[src/rtl/score_tracker.sv]
// Score tracker: accumulates combo/base/bonus during play, then runs a
// serial restoring divider for accuracy and grades the level.
module score_tracker #(
  parameter int W        = 21,
  parameter int PTS_PERF = 300,
  parameter int COMBO_TH = 10
) (
  input  logic         clk,
  input  logic         rst_n,
  input  logic         game_start,
  input  logic         game_end,
  input  logic         hit_valid,
  input  logic [1:0]   hit_judge,
  input  logic [1:0]   mod,
  input  logic [3:0]   difficulty,
  output logic [W-1:0] combo,
  output logic [W-1:0] max_combo,
  output logic [W-1:0] base_score,
  output logic [W-1:0] bonus_score,
  output logic [W-1:0] acc,
  output logic [2:0]   level,
  output logic         busy,
  output logic         done
);

  localparam int DW = 2 * W;
  localparam int IW = $clog2(DW);

  typedef enum logic [1:0] {
    S_IDLE, S_PLAY, S_CALC, S_DONE
  } state_t;

  state_t         r_state, w_state_nx;
  logic [W-1:0]   r_notes, r_weight;
  logic [IW-1:0]  r_idx;
  logic [W+1:0]   r_rem;
  logic [W-1:0]   r_quo;

  function automatic logic [W-1:0] sat_add(
    input logic [W-1:0] a,
    input logic [W-1:0] b
  );
    logic [W:0] s;
    s = {1'b0, a} + {1'b0, b};
    return s[W] ? '1 : s[W-1:0];
  endfunction

  function automatic logic [2:0] grade(input logic [W-1:0] a);
    if      (a >= W'(10000)) return 3'd5;
    else if (a >= W'(9500))  return 3'd4;
    else if (a >= W'(9000))  return 3'd3;
    else if (a >= W'(8000))  return 3'd2;
    else if (a >= W'(7000))  return 3'd1;
    else                     return 3'd0;
  endfunction

  logic [W-1:0] w_pts;
  always_comb begin
    w_pts = '0;
    case (hit_judge)
      2'd1:    w_pts = W'(PTS_PERF / 3);
      2'd2:    w_pts = W'(2 * PTS_PERF / 3);
      2'd3:    w_pts = W'(PTS_PERF);
      default: w_pts = '0;
    endcase
  end

  logic [W-1:0] w_combo_nx;
  logic         w_dbl;
  logic [6:0]   w_b0, w_b;
  assign w_combo_nx = sat_add(combo, W'(1));
  assign w_dbl      = (w_combo_nx >= W'(COMBO_TH));
  assign w_b0       = {3'b0, difficulty} << w_dbl;

  always_comb begin
    w_b = w_b0;
    if (mod == 2'b01)      w_b = w_b0 << 1;
    else if (mod == 2'b10) w_b = w_b0 >> 1;
  end

  // Divider: dividend bits are consumed MSB-first straight from the product
  logic [DW-1:0] w_dvd;
  logic [W+1:0]  w_div, w_rem_sub, w_rem_nx;
  logic [W+2:0]  w_rem_sh;
  logic          w_ge, w_no_notes, w_last;
  logic [W:0]    w_q;
  logic [W-1:0]  w_acc;

  assign w_dvd      = DW'(r_weight) * DW'(10000);
  assign w_div      = {2'b0, r_notes} + {1'b0, r_notes, 1'b0};
  assign w_rem_sh   = {r_rem, w_dvd[r_idx]};
  assign w_ge       = (w_rem_sh >= {1'b0, w_div});
  assign w_rem_sub  = w_rem_sh[W+1:0] - w_div;
  assign w_rem_nx   = w_ge ? w_rem_sub : w_rem_sh[W+1:0];
  assign w_q        = {r_quo, w_ge};
  assign w_acc      = (w_q > (W+1)'(10000)) ? W'(10000)
                                            : w_q[W-1:0];
  assign w_no_notes = (r_notes == '0);
  assign w_last     = (r_idx == '0);

  always_comb begin
    w_state_nx = r_state;
    if (game_start) begin
      w_state_nx = S_PLAY;
    end else begin
      case (r_state)
        S_PLAY:  if (game_end) w_state_nx = S_CALC;
        S_CALC:  if (w_no_notes || w_last) w_state_nx = S_DONE;
        default: w_state_nx = r_state;
      endcase
    end
  end

  always_ff @(posedge clk) begin
    if (!rst_n) r_state <= S_IDLE;
    else        r_state <= w_state_nx;
  end

  always_ff @(posedge clk) begin
    if (!rst_n || r_state != S_CALC || game_start) begin
      r_idx <= IW'(DW - 1);
      r_rem <= '0;
      r_quo <= '0;
    end else begin
      r_idx <= r_idx - IW'(1);
      r_rem <= w_rem_nx;
      r_quo <= w_q[W-1:0];
    end
  end

  always_ff @(posedge clk) begin
    if (!rst_n || game_start) begin
      combo       <= '0;
      max_combo   <= '0;
      base_score  <= '0;
      bonus_score <= '0;
      acc         <= '0;
      level       <= '0;
      r_notes     <= '0;
      r_weight    <= '0;
    end else begin
      if (r_state == S_PLAY && hit_valid) begin
        r_notes    <= sat_add(r_notes, W'(1));
        r_weight   <= sat_add(r_weight, W'(hit_judge));
        base_score <= sat_add(base_score, w_pts);
        if (hit_judge != 2'd0) begin
          combo       <= w_combo_nx;
          bonus_score <= sat_add(bonus_score, W'(w_b));
          if (w_combo_nx > max_combo) max_combo <= w_combo_nx;
        end else begin
          combo <= '0;
        end
      end
      if (r_state == S_CALC) begin
        if (w_no_notes) begin
          acc   <= '0;
          level <= '0;
        end else if (w_last) begin
          acc   <= w_acc;
          level <= grade(w_acc);
        end
      end
    end
  end

  assign busy = (r_state == S_CALC);
  assign done = (r_state == S_DONE);

endmodule

[config.mk]
export PLATFORM = asap7
export DESIGN_NAME = score_tracker
export DESIGN_NICKNAME = d
export VERILOG_FILES = /design/src/rtl/score_tracker.sv
export SDC_FILE = /design/constraint.sdc
export NUM_CORES = 1
export LEC_CHECK = 0
export BUFFER_PORTS_ARGS = -buffer_cell BUFx2_ASAP7_75t_R
export CORE_ASPECT_RATIO = 1.4
export CORE_MARGIN = 3
export CORE_UTILIZATION = 57
export CORNER = BC
export CTS_BUF_LIST = BUFx4_ASAP7_75t_R BUFx8_ASAP7_75t_R
export CTS_CLUSTER_DIAMETER = 8
export DETAILED_ROUTE_END_ITERATION = 10
export PLACE_DENSITY_LB_ADDON = 0.05
export SYNTH_ARGS = -nofsm -noshare
export SYNTH_HDL_FRONTEND = slang
export SYNTH_SLANG_ARGS = --single-unit
[constraint.sdc]
# times in ps, capacitances in fF
create_clock -name clk -period 920 [get_ports clk]
set_input_delay 92 -clock clk [delete_from_list [all_inputs] [get_ports clk]]
set_output_delay 92 -clock clk [all_outputs]
set_load 10 [all_outputs]
-- Word-level counts from Yosys, hierarchy flattened
Cells that the tools add are included.
- bits in registers: 202
- add/sub/neg operators: 8
- $lt $le $gt $ge: 10
- bitwise gates (word level): 1
- mux-type cells: 26
- multipliers: 1
- reductions and logical operators: 18
- equality and inequality tests: 13
- shift-type cells: 1
- operators with widths (operator ; number):
    $mux W21 ; 9
    $ge A21 B14 Y1 const B ; 3
    $add A21 B1 Y22 const B ; 2
    $ge A21 B13 Y1 const B ; 2
    $mul A21 B10 Y31 const B ; 1
    $pmux W9 S3 ; 1
    $ge A24 B23 Y1 ; 1
    $add A21 B22 Y23 ; 1
    $mux W23 ; 1
    $sub A23 B23 Y23 ; 1
    $add A21 B2 Y22 ; 1
    $add A21 B21 Y22 ; 1
    $add A21 B7 Y22 ; 1
    $gt A22 B14 Y1 const B ; 1
    $ge A21 B4 Y1 const B ; 1
    $gt A21 B21 Y1 ; 1
    $logic_not A21 Y1 ; 1
    $mux W7 ; 2
    $mux W3 ; 4
    $eq A2 B2 Y1 const B ; 5
    $reduce_and A3 Y1 ; 3
    $mux W2 ; 4
    $lt A6 B7 Y1 const B ; 1
    $shl A4 B1 Y7 ; 1
    18 further kinds ; 29

-- Longest topological paths before layout
Gate-level depths: netlist of the first run.
- depth after elaboration: 14
- depth in mapped cells: 40
- gate-level depth less buffers: 39

-- Least setup slack after synthesis of the first run
OpenSTA, ideal clock, no wires.
- path type: register to register
- from: reg r_weight[4]
- to: reg r_rem[16]
- data required time: 904.9 ps
- cell stages (with the launch flop): 37
- period minus slack after synthesis: 935.7 ps
- path buffers: 3
- data arrival time: 920.6 ps
- setup slack: -15.7 ps
- path through: DFFHQNx1 FAx1 XNOR2x2 XOR2x2 XOR2x2 FAx1 FAx1 INVx1 MAJx2 MAJx2 OA21x2 OA31x2 OR4x1 AOI221x1 OA31x2 AO21x1 XNOR2x2 AOI221x1 AO221x1 AOI221x1 OR3x1 FAx1 AO21x1 AO21x1 AO31x2 AO211x2 OA211x2 OA211x2 OA211x2 OR4x1 OR4x1 BUFx3 NAND2x1 BUFx3 BUFx3 AND3x1 OA21x2
- longest elaborated chain between the ends: 5
- elaborated cells between the ends (all ways): 6
- those cells by class: 1 x add/sub; 1 x mul; 1 x order compare; 3 x mux
- RTL lines (element ; RTL line ; source):
    start: declaration ; 34 ; logic [W-1:0] r_notes, r_weight;
    start signal: assignment ; 144 ; r_weight <= sat_add(r_weight, W'(hit_judge));
    $mul A21 B10 Y31 * ; 89 ; assign w_dvd = DW'(r_weight) * DW'(10000);
    $bmux W1 S6 * ; 91 ; assign w_rem_sh = {r_rem, w_dvd[r_idx]};
    $mux W1 (implied by the code) * ; 91 ;
    $sub A23 B23 Y23 / $ge A24 B23 Y1 (equally long branches) ; 93, 92 ;
    $mux W23 * ; 94 ; assign w_rem_nx = w_ge ? w_rem_sub : w_rem_sh[W+1:0];
    end signal: assignment ; 126 ; r_rem <= w_rem_nx;
    end: declaration ; 36 ; logic [W+1:0] r_rem;
Every way passes the cells marked *; elsewhere a longest branch is shown, timed or not. The select of a mux whose other input is x is not followed.
A chain may end at the register's enable or synchronous reset.

-- Worst setup path after layout of the first run
- from: reg r_weight[4]
- to: reg r_rem[17]
The elaborated chain is that of the path after synthesis.

==> run summary, run 1 <==
Rows: 89
WL final: 5050 um
Power per unit of standard cell area: 2430 nW/um2
Final worst clock skew: 5.30 ps
Num CTS Buffers: 17
Critical Path End Type: flip-flop
Endpoint of the worst hold-timing path: r_quo[17]
Worst min-delay path category: reg2reg
Maximum number of pins on one net before global-route repair: 73
Setup repair after global routing missed its margin: no
# H-tree levels: 4
Worst-margin pin slew: 222 ps
I/O Buffers: 115
Total grt overflow: 0
Worst reg2reg startpoint: r_weight[4]
Critical path arrival: 931 ps
Placeable core region: 415 um2
Average size of a mapped cell: 0.121 um2
Post-DR vias/cell: 7.58
Result of the run: finished clean
Growth of design area from synthesis to finish: 7.08%
CTS hold repair buffers: 0
Count of antenna diodes in the layout: 0
Post-synth design cell area: 240 um2
Flip-flop and latch count after synthesis: 194
Later-pin clock latency in the skew report: 54 ps
Die Height: 30.3 um
Half-perimeter wire length after placement: 3970 um
Minimum setup slack among reg-to-reg paths: 28 ps
Class of the most critical setup path: reg2reg
Final setup violation count: 0
Synthesized instance count: 1978
Area of placed instances: 249 um2
Max-slew violation count: 0
Crit-path max cell delay: 57 ps
Global-route wire length before repair: 7890 um
Summed area of non-filler cells in the final layout: 257 um2
Count of different cell masters after synthesis: 45
Post-detailed-route wirelength per cell: 2.23 um
Final net count: 2145
DRC viols: 0
Root Buffer: BUFx8_ASAP7_75t_R
Register area share after synthesis: 23.6%
Critical path peak fanout: 12
Largest vdd supply drop: 1150 uV
Via count: 17100
Leakage power summed over all cells: 190 nW
Number of search-and-repair iterations in the first detailed-routing pass: 4
Clock tree sinks: 194
Tot GR Track Use: 8.42%
Iteration-0 DRC Markers: 398
Worst EP required: 959 ps
Number of warning messages in the yosys log: 1
Via count of the first global-routing pass: 15800
Hold Path Cell Cnt: 1
Worst-path clk slew: 18 ps
Commonest non-fill, non-tap cell in the layout: INVx1_ASAP7_75t_R
Global placement routability congestion: 0.572
Die area: 707 um2
Post-DRT Antenna Nets: 0
Ratio of final minimum period to clock period: 97.0%
CTS Buffer Depth: 2
Worst Setup SP: r_weight[4]
Leading register cell type out of synthesis: DFFHQNx1_ASAP7_75t_R
Cell family contributing the most delay on the critical path: compound AO/OA/AOI/OAI gates
Slowest-stage cell, CP: DFFHQNx2_ASAP7_75t_R
Most used cell, CP: FAx1_ASAP7_75t_R
Overall power: 0.625 mW
Hold Fails Final Rpt: 0
Commonest non-fill, non-tap cells in the layout: INVx1_ASAP7_75t_R, DFFHQNx1_ASAP7_75t_R, XNOR2x2_ASAP7_75t_R
Highest achievable clock rate: 1120 MHz
Fraction of registers with async set or reset after synthesis: 0%
Tmin final: 892 ps
Worst R2R End: r_rem[17]
Max-Cap Viols: 0
Fraction of layout cells with a size suffix above 1: 41.1%
Launch instance of the worst min-delay path: r_quo[16]
Worst setup SP type: flip-flop
Effective utilization at floorplan: 57.8%
FF-to-FF path depth: 38
Buffer and inverter count on the worst path: 5
I/O Pins: 123
Die width: 23.3 um
TritonCTS clock tree: built
Relative max-transition margin: 30.5%
==> power breakdown <==
| group | leakage [nW] | internal (mW) | switching [mW] |
|---|---|---|---|
| Sequential | 32.1 | 0.319 | 0.00225 |
| Clock | 4.00 | 0.0986 | 0.140 |
| Combinational | 154 | 0.0284 | 0.0366 |
==> sequential cells by signal, indices dropped and copies added (netlist names) <==
| register | flops |
|---|---|
| r_state | 2 |
| r_idx | 6 |
| r_rem | 23 |
| acc | 14 |
| base_score | 20 |
| r_notes | 21 |
| bonus_score | 21 |
| max_combo | 21 |
| r_weight | 21 |
| combo | 21 |
| level | 3 |
| r_quo | 21 |
==> area by class of cell <==
cell class | instances | area, um2
multi-input combinational | 1425 | 165
inverter | 252 | 11.0
clock inverter | 15 | 2.89
clock buffer | 17 | 2.97
tap | 178 | 5.19
tie | 7 | 0.306
timing repair buffer | 172 | 13.5
fill | 2299 | 158
sequential | 194 | 56.6
==> how the worst max path moves through the flow <==
stage / endpoint / slack (ps) / cells after the start
after floorplan: r_rem[16] / 5 / 36
after global placement: r_rem[22] / -8 / 35
after detailed placement: r_rem[22] / -18 / 35
after CTS: r_rem[17] / 0.2 / 35
after global routing: r_rem[21] / 1 / 35
final: r_rem[17] / 28 / 38
==> synth_stat cells (all sizes together), types with 14 or more instances <==
cell,count,area share (%)
OA211,66,3.2
AO22,31,1.7
NOR2,70,2.5
FA,63,5.4
OR4,41,1.7
AOI21,39,1.9
OAI21,34,1.7
MAJ,21,1.1
AND4,14,0.59
XNOR2,145,9.7
AND3,63,2.3
OR3,84,3.1
NAND2,117,4.3
OR5,20,0.97
OR2,47,1.7
OA21,137,5.8
BUF,106,3.3
AND2,137,5.0
XOR2,57,3.8
INV,252,4.6
AO21,130,4.7
DFFHQN,194,24
==> layer usage <==
layer  wire, um  vias up  GRT usage, %
M1            -     6761             -
M2         1730     9614          16.8
M3         2800      656          19.2
M4          411       95          2.69
M5           98        0          1.53
M6            0        0             0
M7            0        -             0
==> stage by stage <==
stage	setup slack (ps)	TNS (ps)	hold slack [ps]	std cells	utilization [%]
finish	28.1	0	37.1	2260	61.9
global route	0.976	0	38.2	2260	61.9
CTS	0.152	0	37.3	2247	61.6
detailed placement	-18.5	-170	36.8	2199	59.9
global placement	-7.75	-39.5	36.2	2199	59.9
floorplan	5.04	0	35.2	1984	-
==> repair_timing <==
item,CTS,global route
setup buffers,16,12
setup endpoints to repair,14,35
cloned,0,1
pin swaps,12,18
gates resized for setup,0,4
==> cells by family after synthesis <==
group | after synthesis | synth area share [%]
buffers and inverters | 358 | 7.89
and+or+nand+nor | 616 | 23.6
adders and majority gates | 84 | 6.50
DFF | 194 | 23.6
other | 1 | 0.0182
xor gates and xnor gates | 202 | 13.5
AOI/OAI and AO/OA | 523 | 25.0
Note: power is estimated with default switching activity, not from simulation.
==> run 2, diff against run 1 <==
--- a/config.mk
+++ b/config.mk
@@ -8,11 +8,12 @@
 export BUFFER_PORTS_ARGS = -buffer_cell BUFx2_ASAP7_75t_R
 export CORE_ASPECT_RATIO = 1.4
 export CORE_MARGIN = 3
-export CORE_UTILIZATION = 57
+export CORE_UTILIZATION = 60
 export CORNER = BC
 export CTS_BUF_LIST = BUFx4_ASAP7_75t_R BUFx8_ASAP7_75t_R
 export CTS_CLUSTER_DIAMETER = 8
 export DETAILED_ROUTE_END_ITERATION = 10
+export GPL_ROUTABILITY_DRIVEN = 0
 export PLACE_DENSITY_LB_ADDON = 0.05
 export SYNTH_ARGS = -nofsm -noshare
 export SYNTH_HDL_FRONTEND = slang
==> constraint.sdc (replaced) <==
# times in ps, capacitances in fF
create_clock -name clk -period 830 [get_ports clk]
set_input_delay 83 -clock clk [delete_from_list [all_inputs] [get_ports clk]]
set_output_delay 83 -clock clk [all_outputs]
set_load 10 [all_outputs]
==> run summary, run 2 (synthesis gave the netlist of run 1 again) <==
Relative max-transition margin: 22.9% (-7.6 points)
Worst reg2reg startpoint: r_weight[3]
Worst-margin pin slew: 247 ps (+24.4 ps)
CTS hold repair buffers: 0 (unchanged)
Worst EP required: 869 ps (-90 ps)
WL final: 4940 um (-2.1%)
Die width: 22.9 um (-1.9%)
Hold Fails Final Rpt: 0 (unchanged)
Half-perimeter wire length after placement: 3900 um (-1.7%)
Class of the most critical setup path: reg2reg
Total grt overflow: 0 (unchanged)
Placeable core region: 391 um2 (-5.8%)
Maximum number of pins on one net before global-route repair: 137 (+88%)
# H-tree levels: 4 (unchanged)
Critical path peak fanout: 6 (-6)
Count of antenna diodes in the layout: 0 (unchanged)
Number of search-and-repair iterations in the first detailed-routing pass: 5 (+1)
Register with the highest flop count: r_rem
Worst R2R End: r_rem[17]
Max-slew violation count: 0 (unchanged)
Post-DRT Antenna Nets: 0 (unchanged)
Final net count: 2242 (+4.5%)
Die Height: 29.7 um (-2.0%)
FF-to-FF path depth: 37 (-2.6%)
Power per unit of standard cell area: 2660 nW/um2 (+9.4%)
Launch instance of the worst min-delay path: r_quo[16]
Max reg flops: 23 (unchanged)
Slowest-stage cell, CP: DFFHQNx2_ASAP7_75t_R
Final setup violation count: 40 (+40)
Commonest non-fill, non-tap cell in the layout: INVx1_ASAP7_75t_R
Worst Setup SP: r_weight[3]
Crit path to: r_rem[17]
Largest vdd supply drop: 1290 uV (+12%)
Worst-path clk slew: 19 ps (+2 ps)
Global-route wire length before repair: 7820 um (-0.89%)
Number of instances in the placed design: 2294 (+4.3%)
Clock tree sinks: 194 (unchanged)
CTS Buffer Depth: 2 (unchanged)
Tmin final: 883 ps (-9.39 ps)
Die area: 680 um2 (-3.9%)
I/O Pins: 123 (unchanged)
Fraction of layout cells with a size suffix above 1: 43.8% (+2.7 points)
Later-pin clock latency in the skew report: 54 ps (about the same)
Num CTS Buffers: 17 (unchanged)
Post-detailed-route wirelength per cell: 2.10 um (-5.9%)
Ratio of final minimum period to clock period: 106% (+9.4 points)
Rows: 86 (-3.4%)
Highest achievable clock rate: 1130 MHz (+1.1%)
I/O Buffers: 115 (unchanged)
Crit-path max cell delay: 54 ps (-2 ps)
Leakage power summed over all cells: 205 nW (+8.3%)
Worst setup SP type: flip-flop
Post-Layout Cell Count: 2351 (+4.0%)
Via count: 17500 (+2.1%)
Commonest non-fill, non-tap cells in the layout: INVx1_ASAP7_75t_R, DFFHQNx1_ASAP7_75t_R, XNOR2x2_ASAP7_75t_R
Root Buffer: BUFx8_ASAP7_75t_R
Effective utilization at floorplan: 61.4% (+3.6 points)
Tot GR Track Use: 8.52% (+0.11 points)
Violated checks: setup timing
Final worst clock skew: 6.14 ps (+0.841 ps)
Area of placed instances: 258 um2 (+3.7%)
PnR worst setup slack: -52.6 ps (-80.6 ps)
Pre-CTS setup slack: -79.2 ps (-60.7 ps)
Minimum setup slack among reg-to-reg paths: -53 ps (-81 ps)
Result of the run: finished, violations left
Post-DR vias/cell: 7.44 (-1.8%)
Iteration-0 DRC Markers: 348 (-13%)
Max-Cap Viols: 0 (unchanged)
Setup repair after global routing missed its margin: yes
Worst min-delay path category: reg2reg
Most used cell, CP: FAx1_ASAP7_75t_R
Summed area of non-filler cells in the final layout: 267 um2 (+3.9%)
Via count of the first global-routing pass: 16400 (+4.1%)
Critical path arrival: 921 ps (-9 ps)
Critical Path End Type: flip-flop
Growth of design area from synthesis to finish: 11.3%
TritonCTS clock tree: built
DRC viols: 0 (unchanged)
[run 2: cell type report]
type	instances	area [um2]
tie	7	0.306
tap	172	5.02
clock inverter	15	3.38
multi-input combinational	1426	165
sequential	194	56.6
inverter	252	11.0
timing repair buffer	268	22.9
fill	2153	124
clock buffer	17	2.97
[run 2: worst min path at each step]
stage,to,slack (ps),depth (start not counted)
after floorplan,r_quo[17],35,1
after global placement,r_quo[17],36,1
after detailed placement,r_quo[17],37,1
after CTS,r_quo[17],37,1
after global routing,r_state[0],36,2
final,r_quo[17],36,1
[run 2: what timing repair did]
action	in CTS	in global routing
setup endpoints to repair	40	40
gates cloned	2	0
pin swaps	35	22
setup buffers	15	8
gates resized for setup	19	4
[run 2: critical path, delay by kind of cell (launching register included)]
kind / cells / cell delay, ps
flops: 1 / 54
xor+xnor: 5 / 118
fa+ha+maj: 6 / 158
buf+inv: 4 / 72
compound gates: 16 / 305
simple gates: 6 / 151
[run 2: where the power goes]
group	total (mW)	switching [mW]	internal, mW
registers	0.356	0.00247	0.353
clock network	0.275	0.163	0.112
logic	0.0792	0.0420	0.0369
total	0.710	0.208	0.502
[run 2: per-stage QoR]
| step | utilization, % | power [mW] | setup TNS [ps] | hold slack [ps] |
|---|---|---|---|---|
| 2_1_floorplan | - | 0.433 | -2105 | 35.2 |
| 3_3_place_gp | 65.9 | 0.442 | -2279 | 36.4 |
| 3_5_place_dp | 65.9 | 0.442 | -2747 | 36.5 |
| 4_1_cts | 68.1 | 0.711 | -1904 | 36.9 |
| 5_1_grt | 68.3 | 0.725 | -2623 | 36.0 |
| 6_report | 68.3 | 0.710 | -1742 | 36.0 |
[run 2: routing by layer]
metal	global-route usage, %	up-vias	routed length [um]
M1	-	6956	-
M2	16.3	9739	1700
M3	20.0	688	2760
M4	2.80	110	399
M5	1.51	0	84
M6	0	0	0
M7	0	-	0
==> run 3, diff against run 2 <==
--- a/config.mk
+++ b/config.mk
@@ -14,7 +14,9 @@
 export CTS_CLUSTER_DIAMETER = 8
 export DETAILED_ROUTE_END_ITERATION = 10
 export GPL_ROUTABILITY_DRIVEN = 0
-export PLACE_DENSITY_LB_ADDON = 0.05
+export PLACE_DENSITY = 0.79
+export SKIP_CTS_REPAIR_TIMING = 1
 export SYNTH_ARGS = -nofsm -noshare
 export SYNTH_HDL_FRONTEND = slang
 export SYNTH_SLANG_ARGS = --single-unit
+export TNS_END_PERCENT = 20
==> run summary, run 3 (synthesis gave the netlist of run 1 again) <==
Post-DRT Antenna Nets: 0 (unchanged)
Power per unit of standard cell area: 2650 nW/um2 (-0.31%)
I/O Pins: 123 (unchanged)
Area of placed instances: 258 um2 (about the same)
Count of antenna diodes in the layout: 0 (unchanged)
Commonest non-fill, non-tap cell in the layout: INVx1_ASAP7_75t_R
Later-pin clock latency in the skew report: 56 ps (+2 ps)
CTS Buffer Depth: 2 (unchanged)
Final net count: 2227 (-0.67%)
Die width: 22.9 um (unchanged)
Die Height: 29.7 um (unchanged)
M4 routed WL: 458 um (+15%)
PnR worst setup slack: -61.7 ps (-9.14 ps)
Worst Setup SP: r_weight[4]
Half-perimeter wire length after placement: 3910 um (+0.26%)
Critical path arrival: 934 ps (+13 ps)
Iteration-0 DRC Markers: 361 (+3.7%)
Final worst clock skew: 9.22 ps (+3.09 ps)
Growth of design area from synthesis to finish: 10.5%
DRC viols: 0 (unchanged)
Sum of negative setup slack: -2111 ps (-368 ps)
Violated checks: setup timing
Ratio of final minimum period to clock period: 107% (+1.1 points)
Via count of the first global-routing pass: 16300 (-0.87%)
Effective utilization at floorplan: 61.4% (unchanged)
Relative max-transition margin: 27.4% (+4.6 points)
Die area: 680 um2 (unchanged)
TritonCTS clock tree: built
Highest achievable clock rate: 1120 MHz (-1.0%)
Via count: 17500 (+0.23%)
Tot GR Track Use: 8.44% (-0.077 points)
Hold Fails Final Rpt: 0 (unchanged)
Global-route wire length before repair: 7780 um (-0.52%)
Final setup violation count: 40 (unchanged)
Class of the most critical setup path: reg2reg
Register cell area after layout: 56.6 um2 (unchanged)
Max reg flops: 23 (unchanged)
# H-tree levels: 4 (unchanged)
Worst min-delay path category: reg2reg
Number of search-and-repair iterations in the first detailed-routing pass: 4 (-1)
Max-slew violation count: 0 (unchanged)
Launch instance of the worst min-delay path: r_quo[15]
Rows: 86 (unchanged)
Worst-path clk slew: 16 ps (-3 ps)
Worst reg2reg startpoint: r_weight[4]
Total grt overflow: 0 (unchanged)
Worst hold slack: 34.1 ps (-1.86 ps)
Placeable core region: 391 um2 (unchanged)
Fraction of layout cells with a size suffix above 1: 43.3% (-0.44 points)
Fill cells: 1972 (-8.4%)
Result of the run: finished, violations left
Crit-path max cell delay: 57 ps (+3 ps)
Leakage power summed over all cells: 202 nW (-1.7%)
Worst EP required: 872 ps (+3 ps)
Max-Cap Viols: 0 (unchanged)
WL final: 4880 um (-1.3%)
Setup repair after global routing missed its margin: yes
Worst-margin pin slew: 232 ps (-14.6 ps)
Num CTS Buffers: 17 (unchanged)
Number of instances in the placed design: 2294 (unchanged)
Root Buffer: BUFx8_ASAP7_75t_R
Tmin final: 892 ps (+9.14 ps)
Post-layout util: 67.8% (-0.50 points)
Post-Layout Cell Count: 2336 (-0.64%)
M3 wire length: 2680 um (-2.7%)
Worst setup SP type: flip-flop
Largest vdd supply drop: 1440 uV (+12%)
Summed area of non-filler cells in the final layout: 265 um2 (-0.73%)
Most used cell, CP: FAx1_ASAP7_75t_R
Slowest-stage cell, CP: DFFHQNx2_ASAP7_75t_R
Critical Path End Type: flip-flop
Commonest non-fill, non-tap cells in the layout: INVx1_ASAP7_75t_R, DFFHQNx1_ASAP7_75t_R, XNOR2x2_ASAP7_75t_R
Pre-CTS setup slack: -72.7 ps (+6.50 ps)
Critical path peak fanout: 10 (+4)
Multi-input combinational cell area: 165 um2 (-0.13%)
Maximum number of pins on one net before global-route repair: 83 (-39%)
Register with the highest flop count: r_rem
Wire length on M2: 1640 um (-3.7%)
Post-DR vias/cell: 7.51 (+0.87%)
I/O Buffers: 115 (unchanged)
Clock tree sinks: 194 (unchanged)
Overall power: 0.703 mW (-1.0%)
Post-detailed-route wirelength per cell: 2.09 um (-0.64%)
==> run 3: cell types whose count changed in the layout (fill, tap and decap cells not counted), moves of 2 or more <==
cell | previous run | this run
CKINVDCx6p67_ASAP7_75t_R | 2 | 4
BUFx6f_ASAP7_75t_R | 19 | 7
CKINVDCx9p33_ASAP7_75t_R | 2 | 0
INVx8_ASAP7_75t_R | 2 | 0
BUFx8_ASAP7_75t_R | 17 | 19
BUFx3_ASAP7_75t_R | 133 | 131
==> run 3: worst max-delay path, delay by kind of cell, from the launching register on <==
| family | cells | cell delay [ps] |
|---|---|---|
| xor+xnor | 4 | 99 |
| flops | 1 | 57 |
| buf+inv | 4 | 76 |
| compound gates | 16 | 316 |
| simple gates | 6 | 166 |
| fa+ha+maj | 6 | 160 |
==> run 3: layout make-up <==
cell class                 instances  share of cell area [%]
clock buffer                      19                    1.25
timing repair buffer             254                    7.91
tie                                7                   0.115
multi-input combinational       1425                    62.1
inverter                         252                    4.15
tap                              172                    1.89
sequential                       194                    21.3
clock inverter                    13                    1.22
==> run 3: worst paths after layout <==
| check | endpoint | cells after the start | slack, ps |
|---|---|---|---|
| min reg2reg | r_quo[16] | 1 | 34 |
| max | r_rem[12] | 36 | -62 |
| min | r_quo[16] | 1 | 34 |
| max reg2reg | r_rem[12] | 36 | -62 |
==> run 3: power breakdown <==
part | internal, mW | total, mW | switching, mW
clock network | 0.120 | 0.273 | 0.153
registers | 0.354 | 0.356 | 0.00246
logic | 0.0331 | 0.0739 | 0.0406
==> run 3: per-layer routing <==
layer / track usage, % / vias to the layer above / share of wire (%)
M7: 0 / - / 0
M2: 16.3 / 9750 / 34
M5: 1.51 / 2 / 2.1
M6: 0 / 0 / 0
M1: - / 6924 / -
M4: 3.44 / 109 / 9.4
M3: 19.3 / 748 / 55
